**config.mk**
```make
export PLATFORM = asap7
export DESIGN_NAME = extremity_switches_supervisor
export DESIGN_NICKNAME = d
export VERILOG_FILES = /design/src/rtl/extremity_switches_supervisor.sv
export SDC_FILE = /design/constraint.sdc
export NUM_CORES = 1
export LEC_CHECK = 0
export BUFFER_PORTS_ARGS = -buffer_cell BUFx2_ASAP7_75t_R
export CAP_MARGIN = 25
export CORE_MARGIN = 0.5
export CORE_UTILIZATION = 50
export CORNER = TC
export CTS_CLUSTER_DIAMETER = 10
export DETAILED_ROUTE_END_ITERATION = 12
export GPL_ROUTABILITY_DRIVEN = 0
export GPL_TIMING_DRIVEN = 0
export PLACE_DENSITY = 0.75
export SLEW_MARGIN = 10
export SYNTH_ARGS = -nofsm -noshare
export SYNTH_HDL_FRONTEND = slang
export SYNTH_SLANG_ARGS = --single-unit
```
**constraint.sdc**
```tcl
# times in ps, capacitances in fF
create_clock -name ClkRs_ix -period 340 [get_ports ClkRs_ix]
set_input_delay 68 -clock ClkRs_ix [delete_from_list [all_inputs] [get_ports ClkRs_ix]]
set_output_delay 68 -clock ClkRs_ix [all_outputs]
set_load 2 [all_outputs]
```
**src/rtl/extremity_switches_supervisor.sv**
```systemverilog
// extremity_switches_supervisor: debounces and qualifies the two extremity switches of an axis,
// gates step requests away from a reached extremity and generates the shared LED blinker.
package extremity_switches_supervisor_pkg;
   typedef struct packed {
      logic clk;
      logic reset;
   } ckrs_t;
   typedef struct packed {
      logic       Polarity;
      logic [1:0] SelectedInputSwitches_b2;
   } switchstate_t;
endpackage

module extremity_switches_supervisor
   import extremity_switches_supervisor_pkg::*;
#(
   parameter int DEBOUNCE_CYCLES   = 25000,
   parameter int BLINK_HALF_PERIOD = 6250000
) (
   input  ckrs_t              ClkRs_ix,
   input  logic [1:0]         rawswitches,
   input  switchstate_t [1:0] switchesconfig,
   input  logic               step_req_i,
   input  logic               dir_i,
   output logic               step_ack_o,
   output logic               step_nack_o,
   output logic               step_o,
   output logic               dir_o,
   output logic [1:0]         debounced_o,
   output logic               extremity_out_o,
   output logic               extremity_in_o,
   output logic               fault_o,
   output logic               blinker_o
);
   localparam int CW = $clog2(DEBOUNCE_CYCLES);
   localparam int BW = $clog2(BLINK_HALF_PERIOD + 1);

   typedef enum logic [1:0] {INIT, RUN, FAULT} state_t;

   logic clk, rst_n;
   assign clk   = ClkRs_ix.clk;
   assign rst_n = ClkRs_ix.reset;

   logic [1:0]         sync1_q, sync2_q, stable_q, stable_d, corr;
   logic [CW-1:0]      deb_cnt_q [2];
   logic [CW-1:0]      deb_cnt_d [2];
   switchstate_t [1:0] cfg_q;
   logic               loaded_q;
   state_t             state_q, state_d;
   logic [CW-1:0]      settle_q, settle_d;
   logic               ext_out_q, ext_out_d, ext_in_q, ext_in_d;
   logic               ack_q, ack_d, nack_q, nack_d, dir_q, dir_d;
   logic [BW-1:0]      blink_cnt_q, blink_cnt_d;
   logic               blink_q, blink_d;
   logic               cfg_chg, fault_cond, grant, busy;

   always_comb begin
      for (int i = 0; i < 2; i++) begin
         stable_d[i]  = stable_q[i];
         deb_cnt_d[i] = '0;
         if (sync2_q[i] != stable_q[i]) begin
            if (deb_cnt_q[i] == CW'(DEBOUNCE_CYCLES - 1)) stable_d[i] = sync2_q[i];
            else deb_cnt_d[i] = deb_cnt_q[i] + CW'(1);
         end
         corr[i] = stable_q[i] ^ switchesconfig[i].Polarity;
      end
      ext_out_d  = |(corr & switchesconfig[0].SelectedInputSwitches_b2);
      ext_in_d   = |(corr & switchesconfig[1].SelectedInputSwitches_b2);
      // the first cycle after reset only loads the config register
      cfg_chg    = loaded_q && (switchesconfig != cfg_q);
      fault_cond = (switchesconfig[0].SelectedInputSwitches_b2 == 2'b00) ||
                   (switchesconfig[1].SelectedInputSwitches_b2 == 2'b00) ||
                   (ext_out_q && ext_in_q);
      state_d  = state_q;
      settle_d = settle_q;
      case (state_q)
         INIT: begin
            if (cfg_chg) settle_d = '0;
            else if (settle_q == CW'(DEBOUNCE_CYCLES - 1)) state_d = RUN;
            else settle_d = settle_q + CW'(1);
         end
         RUN: begin
            if (fault_cond) state_d = FAULT;
            else if (cfg_chg) begin
               state_d  = INIT;
               settle_d = '0;
            end
         end
         FAULT: begin
            if (!fault_cond) begin
               state_d  = INIT;
               settle_d = '0;
            end
         end
         default: state_d = INIT;
      endcase
      busy   = ack_q || nack_q;
      grant  = (state_q == RUN) && (dir_i ? !ext_out_q : !ext_in_q);
      ack_d  = step_req_i && !busy && grant;
      nack_d = step_req_i && !busy && !grant;
      dir_d  = ack_d ? dir_i : dir_q;
      blink_d     = blink_q;
      blink_cnt_d = blink_cnt_q + BW'(1);
      if (blink_cnt_q == BW'(BLINK_HALF_PERIOD - 1)) begin
         blink_cnt_d = '0;
         blink_d     = ~blink_q;
      end
   end

   always_ff @(posedge clk or negedge rst_n) begin
      if (!rst_n) begin
         sync1_q      <= '0;
         sync2_q      <= '0;
         stable_q     <= '0;
         deb_cnt_q[0] <= '0;
         deb_cnt_q[1] <= '0;
         cfg_q        <= '0;
         loaded_q     <= 1'b0;
         state_q      <= INIT;
         settle_q     <= '0;
         ext_out_q    <= 1'b0;
         ext_in_q     <= 1'b0;
         ack_q        <= 1'b0;
         nack_q       <= 1'b0;
         dir_q        <= 1'b0;
         blink_cnt_q  <= '0;
         blink_q      <= 1'b0;
      end else begin
         sync1_q      <= rawswitches;
         sync2_q      <= sync1_q;
         stable_q     <= stable_d;
         deb_cnt_q[0] <= deb_cnt_d[0];
         deb_cnt_q[1] <= deb_cnt_d[1];
         cfg_q        <= switchesconfig;
         loaded_q     <= 1'b1;
         state_q      <= state_d;
         settle_q     <= settle_d;
         ext_out_q    <= ext_out_d;
         ext_in_q     <= ext_in_d;
         ack_q        <= ack_d;
         nack_q       <= nack_d;
         dir_q        <= dir_d;
         blink_cnt_q  <= blink_cnt_d;
         blink_q      <= blink_d;
      end
   end

   assign step_ack_o      = ack_q;
   assign step_nack_o     = nack_q;
   assign step_o          = ack_q;
   assign dir_o           = dir_q;
   assign debounced_o     = stable_q;
   assign extremity_out_o = ext_out_q;
   assign extremity_in_o  = ext_in_q;
   assign fault_o         = (state_q == FAULT);
   assign blinker_o       = blink_q;
endmodule

```
==> impl_metrics.yaml, run 1 <==
setup_path:
  critPathKind: "reg2reg"
  critPathSlowestCell: "DFFASRHQNx1"
  path_cells: "OR5x1 -> OR5x1 -> OR2x2 -> OR4x1 -> XOR2x2 -> AND3x1"
  r2r_slack_ps: 5
  arrival_ps: 382
  rr_worst_depth: 6
  crit_fanout: 5
  crit_path_start: "deb_cnt_q[2]$_DFF_PN0_"
  crit_buf_inv: 0
  rr_startpoint: "deb_cnt_q[2]$_DFF_PN0_"
  max_stage_delay_ps: 69
  startpoint_type: "register"
  crit_path_frequent_cell: "OR5x1"
  required_ps: 387
  crit_family: "simple AND/OR/NAND/NOR gates"
  critPathCaptureType: "register"
  timing.rr.end: "deb_cnt_q[13]$_DFF_PN0_"
routing:
  routed_wl_microns: 1070
  wl_m4_microns: 126
  vias_per_cell: 6.54
  drcViolationCount: 0
  first_iter_violations: 103
  dr_wl_m3_microns: 532
  firstDrtPassIters: 4
  drtAntennaViolNets: 0
  vias: 4296
  detail_route.wl_per_cell_microns: 1.63
  wl_m2_microns: 354
timing:
  min_period_over_period_pct: 98.5
  fin_skew_ps: 4.61
  final-max-slew-violation-count: 0
  relSlewSlack_pct: 78.1
  period_minus_slack_ps: 335
  tns_ps: 0
  final-setup-viol-count: 0
  hold_ws_ps: -34.6
  hold_viol_final: 89
  worst_pin_slew_ps: 70.2
  max_freq_mhz: 2990
  rsz0062_at_grt: "true"
synthesis:
  yosys.cell_types.count: 32
  yosys.area.top_type: "DFFASRHQNx1"
  syn_inst: 397
  synth_top_area_share_pct: 53.0
  ys.warnings.count: 1
  ys_seq_elements: 89
  netlist_area_sq_um: 63.6
  synth_area_leaders: "DFFASRHQNx1 53%, NAND2x1 5.1%, XOR2x2 4.8%, AND3x1 4.7%, AND2x2 2.9%"
  avgSynthCellArea_sq_um: 0.160
  synth-seq-area-share_pct: 53.0
place:
  port_buffers: 20
  hpwl_microns: 694
  dp_cells: 588
floorplanning:
  fp.dieArea_sq_um: 151
  coreArea_sq_um: 124
  ioPinCount: 22
  fp.dieW_microns: 12.3
  die_h_microns: 12.3
  initial_utilization_pct: 51.2
  row_count: 41
global_routing:
  grtUsagem2_pct: 17.8
  busiest_layer: "M2"
  grt.m3_usage_pct: 16.9
  grt_pass1_wl_microns: 1770
  grt_usage_pct: 9.69
  use_m4_pct: 6.58
  overflow: 0
  grt_max_degree: 16
  grt_pass1_vias: 4277
cells_and_area:
  final_nets: 575
  drive_gt1_share_pct: 31.3
  layout.cells.non_filler: 657
  syn_to_final_growth_pct: 24.1
  antenna_cells: 0
  fin_util_pct: 63.5
job:
  drv_cap: 0
power_and_ir_drop:
  p_leak_nw: 56.9
  power_density_mw_per_mm2: 8670
  vdd.ir_drop.worst_mv: 6.98
status:
  status: "finished with violations"
  violations: "negative hold slack"
cts:
  tritoncts: "built"
  clk_latency_ps: 65
  path_clk_slew_ps: 26
hold_path:
  hold_class: "clk2async"
-- worst max path at each step --
stage	to	slack, ps	cells after the start
after detailed placement	settle_q[0]$_DFFE_PN0P_	-39	8
after floorplan	blink_cnt_q[19]$_DFF_PN0_	-5	6
final	deb_cnt_q[13]$_DFF_PN0_	5	6
after global placement	settle_q[0]$_DFFE_PN0P_	-37	8
after global routing	blink_cnt_q[19]$_DFF_PN0_	-3	6
after CTS	blink_cnt_q[19]$_DFF_PN0_	-5	6
-- sequential cells by signal (all words and copies together), names as in the netlist --
register / flops
cfg_q: 6
deb_cnt_q: 30
loaded_q: 1
step_ack_o: 1
settle_q: 15
blink_cnt_q: 23
blinker_o: 1
dir_o: 1
debounced_o: 2
sync1_q: 2
extremity_out_o: 1
step_nack_o: 1
state_q: 2
extremity_in_o: 1
sync2_q: 2
-- final cells by class --
type	instances	area (sq um)
well taps	82	2.39
flip-flops and latches	89	33.7
fillers	576	45.4
clock buffers	23	2.41
clock inverters	9	1.74
repair buffers	57	4.65
inverters	37	1.62
multi-input cells	261	27.7
plain buffers	9	0.758
tie cells	90	3.94
-- worst register-to-register path: stages (launching register included) --
cell,delay (ps)
DFFASRHQNx1,69
OR5x1,49
OR5x1,52
OR2x2,34
OR4x1,51
XOR2x2,39
AND3x1,25
-- cells in the final DEF (no fill, tap or decap), types with 2 or more instances in the layout --
cell          count
TIEHIx1          90
DFFASRHQNx1      89
INVx1            37
NAND2x1          37
BUFx3            36
AND3x1           34
BUFx2            32
AND2x2           21
OR3x1            19
XOR2x2           19
BUFx4            18
OR2x2            15
OR4x1            14
OAI21x1          14
NOR2x1           13
OA21x2           12
OR5x1            10
AOI21x1           9
OAI22x1           8
AND4x1            7
XNOR2x2           7
AND5x1            4
AO21x1            3
OA211x2           3
CKINVDCx5p33      3
XNOR2x1           2
AO22x1            2
BUFx8             2
INVx4             2
INVx3             2
-- timing repair --
action	4_1_cts	5_1_grt
gates cloned	1	0
pin swaps	6	9
hold buffers	2	0
endpoints found under the setup margin	20	20
setup buffers	14	20
endpoints found under the hold margin	2	0
gates resized for setup	3	1
-- power breakdown --
part | internal, mW | switching (mW) | total [mW]
clock network | 0.141 | 0.254 | 0.395
logic | 0.0371 | 0.0388 | 0.0759
registers | 0.206 | 0.00782 | 0.214
total | 0.384 | 0.301 | 0.685
-- metal layers --
metal | vias to the layer above | share of wire [%]
M7 | - | 0
M6 | 0 | 0
M5 | 0 | 5.2
M4 | 59 | 12
M3 | 285 | 50
M2 | 2341 | 33
M1 | 1611 | -
-- Yosys cell counts --
cell type	instances
AO22x1	2
OR2x2	15
OAI21x1	14
AND2x2	21
BUFx2	8
OA22x2	1
BUFx3	1
OAI22x1	8
AOI21x1	9
OA211x2	3
DFFASRHQNx1	89
NAND2x1	37
OA21x2	12
AND3x1	34
AO21x1	3
OR4x1	14
AND5x1	5
AND4x1	7
XOR2x2	19
INVx1	37
OR3x1	19
OR5x1	10
OA222x2	1
TIEHIx1	1
AND3x2	1
XNOR2x2	7
XNOR2x1	2
AOI221x1	1
NOR3x1	1
OR3x2	1
AOI22x1	1
NOR2x1	13
-- stage by stage --
stage / power [mW] / instance area, sq um / setup slack, ps / hold WS (ps)
2_1_floorplan: 0.271 / 67.5 / -5.28 / -21.2
3_3_place_gp: 0.278 / 71.4 / -36.7 / -21.2
3_5_place_dp: 0.279 / 71.4 / -38.6 / -21.2
4_1_cts: 0.679 / 77.0 / -5.04 / -34.1
5_1_grt: 0.722 / 79.0 / -3.23 / -34.0
6_report: 0.685 / 79.0 / 5.27 / -34.6
-- logic make-up (layout without fill, tap and decap cells) --
logic type      after synthesis  count (layout)  share of synthesized area, %
other cells                   1              90                        0.0687
compound gates               55              55                          10.4
flops                        89              89                          53.0
xor+xnor                     28              28                          7.10
buf+inv                      46             135                          3.60
simple gates                178             178                          25.8
No activity file was read; power rests on OpenSTA's default activity.
==> run 2, diff against run 1 <==
--- a/config.mk
+++ b/config.mk
@@ -8,13 +8,12 @@
 export BUFFER_PORTS_ARGS = -buffer_cell BUFx2_ASAP7_75t_R
 export CAP_MARGIN = 25
 export CORE_MARGIN = 0.5
-export CORE_UTILIZATION = 50
+export CORE_UTILIZATION = 40
 export CORNER = TC
 export CTS_CLUSTER_DIAMETER = 10
 export DETAILED_ROUTE_END_ITERATION = 12
 export GPL_ROUTABILITY_DRIVEN = 0
 export GPL_TIMING_DRIVEN = 0
-export PLACE_DENSITY = 0.75
 export SLEW_MARGIN = 10
 export SYNTH_ARGS = -nofsm -noshare
 export SYNTH_HDL_FRONTEND = slang
==> run 2 against run 1 <==
Effect of this change:
- the flow still finishes with violations (negative hold slack)
- clock power increased by 2%
- register-to-register slack about the same
- first-iteration DRC count grew 12%
- critical path type unchanged
==> impl_metrics.yaml, run 2 (synthesis gave the netlist of run 1 again) <==
status:
  status: "finished with violations"
  violations: "negative hold slack"
setup_path:
  crit_fanout: 5
  rr_startpoint: "deb_cnt_q[0]$_DFF_PN0_"
  timing.rr.end: "deb_cnt_q[13]$_DFF_PN0_"
  required_ps: 390
  arrival_ps: 384
  crit_path_start: "deb_cnt_q[0]$_DFF_PN0_"
  startpoint_type: "register"
  r2r_slack_ps: 6
  critPathCapture: "deb_cnt_q[13]$_DFF_PN0_"
  critPathKind: "reg2reg"
  rr_worst_depth: 6
  critPathCaptureType: "register"
power_and_ir_drop:
  p_leak_nw: 56.2
  vdd.ir_drop.worst_mv: 3.36
  power_density_mw_per_mm2: 8660
  power.total_mw: 0.687
routing:
  detail_route.wl_per_cell_microns: 1.63
  routed_wl_microns: 1080
  drcViolationCount: 0
  vias_per_cell: 6.43
  vias: 4258
  drtAntennaViolNets: 0
  first_iter_violations: 115
  firstDrtPassIters: 3
global_routing:
  grt_usage_pct: 8.15
  grt_pass1_vias: 4250
  grt_pass1_wl_microns: 1810
  overflow: 0
  grt_max_degree: 17
cts:
  clk_latency_ps: 67
  path_clk_slew_ps: 30
  tritoncts: "built"
floorplanning:
  row_count: 46
  fp.dieArea_sq_um: 185
  fp.dieW_microns: 13.6
  die_h_microns: 13.6
  coreArea_sq_um: 156
  ioPinCount: 22
  initial_utilization_pct: 40.9
cells_and_area:
  largest_reg_flops: 30
  drive_gt1_share_pct: 30.7
  reg_top3: "deb_cnt_q x30, blink_cnt_q x23, settle_q x15"
  mostFrequentLayoutCells: "90 x TIEHIx1, 89 x DFFASRHQNx1, 37 x INVx1, 37 x NAND2x1, 34 x AND3x1"
  final_area_sq_um: 79.4
  top_register: "deb_cnt_q"
  final_common_cell: "TIEHIx1"
  final_nets: 571
  fin_util_pct: 51.0
  antenna_cells: 0
  syn_to_final_growth_pct: 24.7
timing:
  final-max-slew-violation-count: 0
  hold_ws_ps: -37.7
  rsz0062_at_grt: "true"
  hold_viol_final: 89
  min_period_over_period_pct: 98.4
  final-setup-viol-count: 0
  relSlewSlack_pct: 77.5
  worst_pin_slew_ps: 71.9
  fin_skew_ps: 5.12
  tns_ps: 0
  period_minus_slack_ps: 334
  max_freq_mhz: 2990
place:
  place_area_sq_um: 71.7
  hpwl_microns: 688
  port_buffers: 20
job:
  drv_cap: 0
hold_path:
  hold_class: "clk2async"
[run 2: cell types whose count changed in the layout (fill, tap and decap cells not counted), sizes merged]
cell     delta
BUF         -8
CKINVDC     +2
INV         +1
[run 2: report_power, final]
part | internal [mW] | switching, mW
Combinational | 0.0316 | 0.0385
Clock | 0.131 | 0.273
Sequential | 0.205 | 0.00691
[run 2: worst min path at each step]
stage,from,to,depth (start not counted)
2_1_floorplan,ClkRs_ix[0],blink_cnt_q[0]$_DFF_PN0_,0
3_3_place_gp,ClkRs_ix[0],blink_cnt_q[0]$_DFF_PN0_,0
3_5_place_dp,ClkRs_ix[0],blink_cnt_q[0]$_DFF_PN0_,0
4_1_cts,ClkRs_ix[0],deb_cnt_q[1]$_DFF_PN0_,2
5_1_grt,ClkRs_ix[0],settle_q[13]$_DFFE_PN0P_,2
6_report,ClkRs_ix[0],settle_q[11]$_DFFE_PN0P_,2
[run 2: layout make-up]
| class | instances | area [sq um] |
|---|---|---|
| fill | 784 | 76.2 |
| sequential | 89 | 33.7 |
| multi-input combinational | 261 | 27.7 |
| timing repair buffer | 53 | 4.33 |
| tie | 90 | 3.94 |
| tap | 92 | 2.68 |
| clock inverter | 12 | 2.54 |
| clock buffer | 19 | 2.01 |
| inverter | 37 | 1.62 |
| buffer | 9 | 0.773 |
[run 2: timing repair]
action,4_1_cts,5_1_grt
pin swaps,4,2
setup buffers,17,10
hold buffers,2,3
setup endpoints to repair,20,10
gates cloned,0,1
endpoints found under the hold margin,2,3
resized for setup,3,3
[run 2: metrics by stage]
step / instances / worst slack (ps)
2_1_floorplan: 486 / -5.28
3_3_place_gp: 598 / -46.7
3_5_place_dp: 598 / -44.1
4_1_cts: 648 / 1.42
5_1_grt: 662 / -4.26
6_report: 662 / 5.56
[run 2: critical path: stages, from the launching register on]
cell	delay, ps
DFFASRHQNx1	66
OR5x1	55
OR5x1	50
OR2x2	35
OR4x1	48
XOR2x2	38
AND3x1	24
[run 2: per-layer routing]
metal	share of wire [%]	global-route usage [%]	up-vias	routed length, microns
M7	0	0	-	0
M6	0	0	0	0
M5	5.0	6.94	0	54
M4	11	5.32	68	116
M3	46	13.0	249	496
M2	38	16.1	2339	414
M1	-	-	1602	-
==> run 3, diff against run 2 <==
--- a/config.mk
+++ b/config.mk
@@ -7,7 +7,7 @@
 export LEC_CHECK = 0
 export BUFFER_PORTS_ARGS = -buffer_cell BUFx2_ASAP7_75t_R
 export CAP_MARGIN = 25
-export CORE_MARGIN = 0.5
+export CORE_MARGIN = 1
 export CORE_UTILIZATION = 40
 export CORNER = TC
 export CTS_CLUSTER_DIAMETER = 10
==> run 3 against run 2 <==
Effect of this change:
- the flow still finishes with violations (negative hold slack)
- utilization is 0.87 points lower
- final area shrank 1.3%
- power is 2.9% higher
- critical path type unchanged
- clock power is 4% higher
- global-route usage decreased by 1.1 points
- clock skew decreased by 0.40 ps
- critical path depth up 2
- register-to-register slack better by 4 ps
- highest routed layer unchanged
- hold slack better by 1.6 ps
==> impl_metrics.yaml, run 3 (synthesis gave the netlist of run 1 again) <==
job:
  drv_cap: 0
cts:
  clk_latency_ps: 66
  tritoncts: "built"
  path_clk_slew_ps: 27
cells_and_area:
  syn_to_final_growth_pct: 23.1
  final_common_cell: "TIEHIx1"
  mostFrequentLayoutCells: "90 x TIEHIx1, 89 x DFFASRHQNx1, 37 x INVx1, 37 x NAND2x1, 34 x AND3x1"
  n_fill_cell: 819
  antenna_cells: 0
  final_area_sq_um: 78.3
  top_register: "deb_cnt_q"
  layout.cells.non_filler: 661
  multi_input_area_sq_um: 27.7
  reg_top3: "deb_cnt_q x30, blink_cnt_q x23, settle_q x15"
  drive_gt1_share_pct: 30.6
  final_nets: 570
  largest_reg_flops: 30
  regArea_sq_um: 33.7
global_routing:
  grt_pass1_vias: 4078
  use_m4_pct: 5.40
  grt.m3_usage_pct: 10.9
  grt_usage_pct: 7.02
  grtUsagem2_pct: 13.5
  busiest_layer: "M2"
  grt_pass1_wl_microns: 1800
  overflow: 0
  grt_max_degree: 14
timing:
  hold_ws_ps: -36.1
  rsz0062_at_grt: "false"
  min_period_over_period_pct: 97.1
  max_freq_mhz: 3030
  finalWorstSetupSlack_ps: 9.70
  period_minus_slack_ps: 330
  final-setup-viol-count: 0
  worst_pin_slew_ps: 75.6
  fin_skew_ps: 4.72
  final-max-slew-violation-count: 0
  hold_viol_final: 89
  tns_ps: 0
  relSlewSlack_pct: 76.4
floorplanning:
  fp.dieArea_sq_um: 214
  ioPinCount: 22
  fp.dieW_microns: 14.6
  row_count: 46
  die_h_microns: 14.6
  coreArea_sq_um: 156
  initial_utilization_pct: 40.7
setup_path:
  timing.rr.end: "settle_q[10]$_DFFE_PN0P_"
  startpoint_type: "register"
  critPathKind: "reg2reg"
  arrival_ps: 376
  r2r_slack_ps: 10
  rr_startpoint: "settle_q[1]$_DFFE_PN0P_"
  rr_worst_depth: 8
  required_ps: 385
  critPathCaptureType: "register"
  crit_fanout: 5
routing:
  first_iter_violations: 122
  drtAntennaViolNets: 0
  drcViolationCount: 0
  firstDrtPassIters: 3
  vias_per_cell: 6.32
  detail_route.wl_per_cell_microns: 1.66
  vias: 4175
  routed_wl_microns: 1100
power_and_ir_drop:
  p_leak_nw: 56.9
  vdd.ir_drop.worst_mv: 2.43
  power_density_mw_per_mm2: 9020
place:
  place_area_sq_um: 71.7
  dp_cells: 598
  place_ws_ps: -44.2
  hpwl_microns: 706
  port_buffers: 20
status:
  violations: "negative hold slack"
  status: "finished with violations"
hold_path:
  hold_class: "clk2async"
==> run 3: cell count changes in the layout (fill, tap and decap cells not counted), sizes merged <==
| cell | previous run | this run |
|---|---|---|
| CKINVDC | 6 | 0 |
| BUF | 81 | 88 |
| INV | 43 | 41 |
==> run 3: final cells by class <==
cell class              count  share of cell area, %
inverters                  37                   2.07
clock inverters             4                  0.428
well taps                  92                   3.42
plain buffers               9                  0.968
tie cells                  90                   5.03
repair buffers             52                   5.47
multi-input cells         261                   35.4
flip-flops and latches     89                   43.1
clock buffers              27                   4.15
==> run 3: how the worst max path moves through the flow <==
stage	from	to	cells after the start
2_1_floorplan	blink_cnt_q[1]$_DFF_PN0_	blink_cnt_q[19]$_DFF_PN0_	6
3_3_place_gp	switchesconfig[0]	settle_q[0]$_DFFE_PN0P_	8
3_5_place_dp	switchesconfig[0]	settle_q[0]$_DFFE_PN0P_	8
4_1_cts	settle_q[5]$_DFFE_PN0P_	settle_q[12]$_DFFE_PN0P_	8
5_1_grt	settle_q[1]$_DFFE_PN0P_	settle_q[10]$_DFFE_PN0P_	8
6_report	settle_q[1]$_DFFE_PN0P_	settle_q[10]$_DFFE_PN0P_	8
==> run 3: timing repair <==
| item | 4_1_cts | 5_1_grt |
|---|---|---|
| resized for setup | 4 | 1 |
| hold endpoints to repair | 2 | 0 |
| pin swaps | 8 | 4 |
| setup buffers | 21 | 8 |
| setup endpoints to repair | 20 | 12 |
| cloned | 1 | 0 |
| hold buffers | 2 | 0 |
==> run 3: critical path: stages (launching register included) <==
cell	delay [ps]
DFFASRHQNx1	60
BUFx3	27
NOR3x1	17
AND5x1	45
AND5x2	44
AOI221x1	44
BUFx3	39
OA21x2	20
OAI22x1	12
==> run 3: layer usage <==
metal	share of wire, %	vias up	wire (microns)
M5	5.3	0	58
M3	45	212	493
M2	38	2289	418
M1	-	1601	-
M4	11	73	124
M6	0	0	0
M7	0	-	0
==> run 3: through the flow <==
| step | power, mW | utilization (%) |
|---|---|---|
| 5_1_grt | 0.750 | 50.1 |
| 2_1_floorplan | 0.271 | - |
| 4_1_cts | 0.712 | 49.7 |
| 3_5_place_dp | 0.280 | 45.9 |
| 3_3_place_gp | 0.279 | 45.9 |
| 6_report | 0.707 | 50.1 |
==> run 3: where the power goes <==
part	switching (mW)	internal, mW	leakage (nW)
combinational	0.0392	0.0339	38.9
sequential	0.00722	0.206	13.5
clock	0.239	0.181	4.51
total	0.286	0.421	56.9
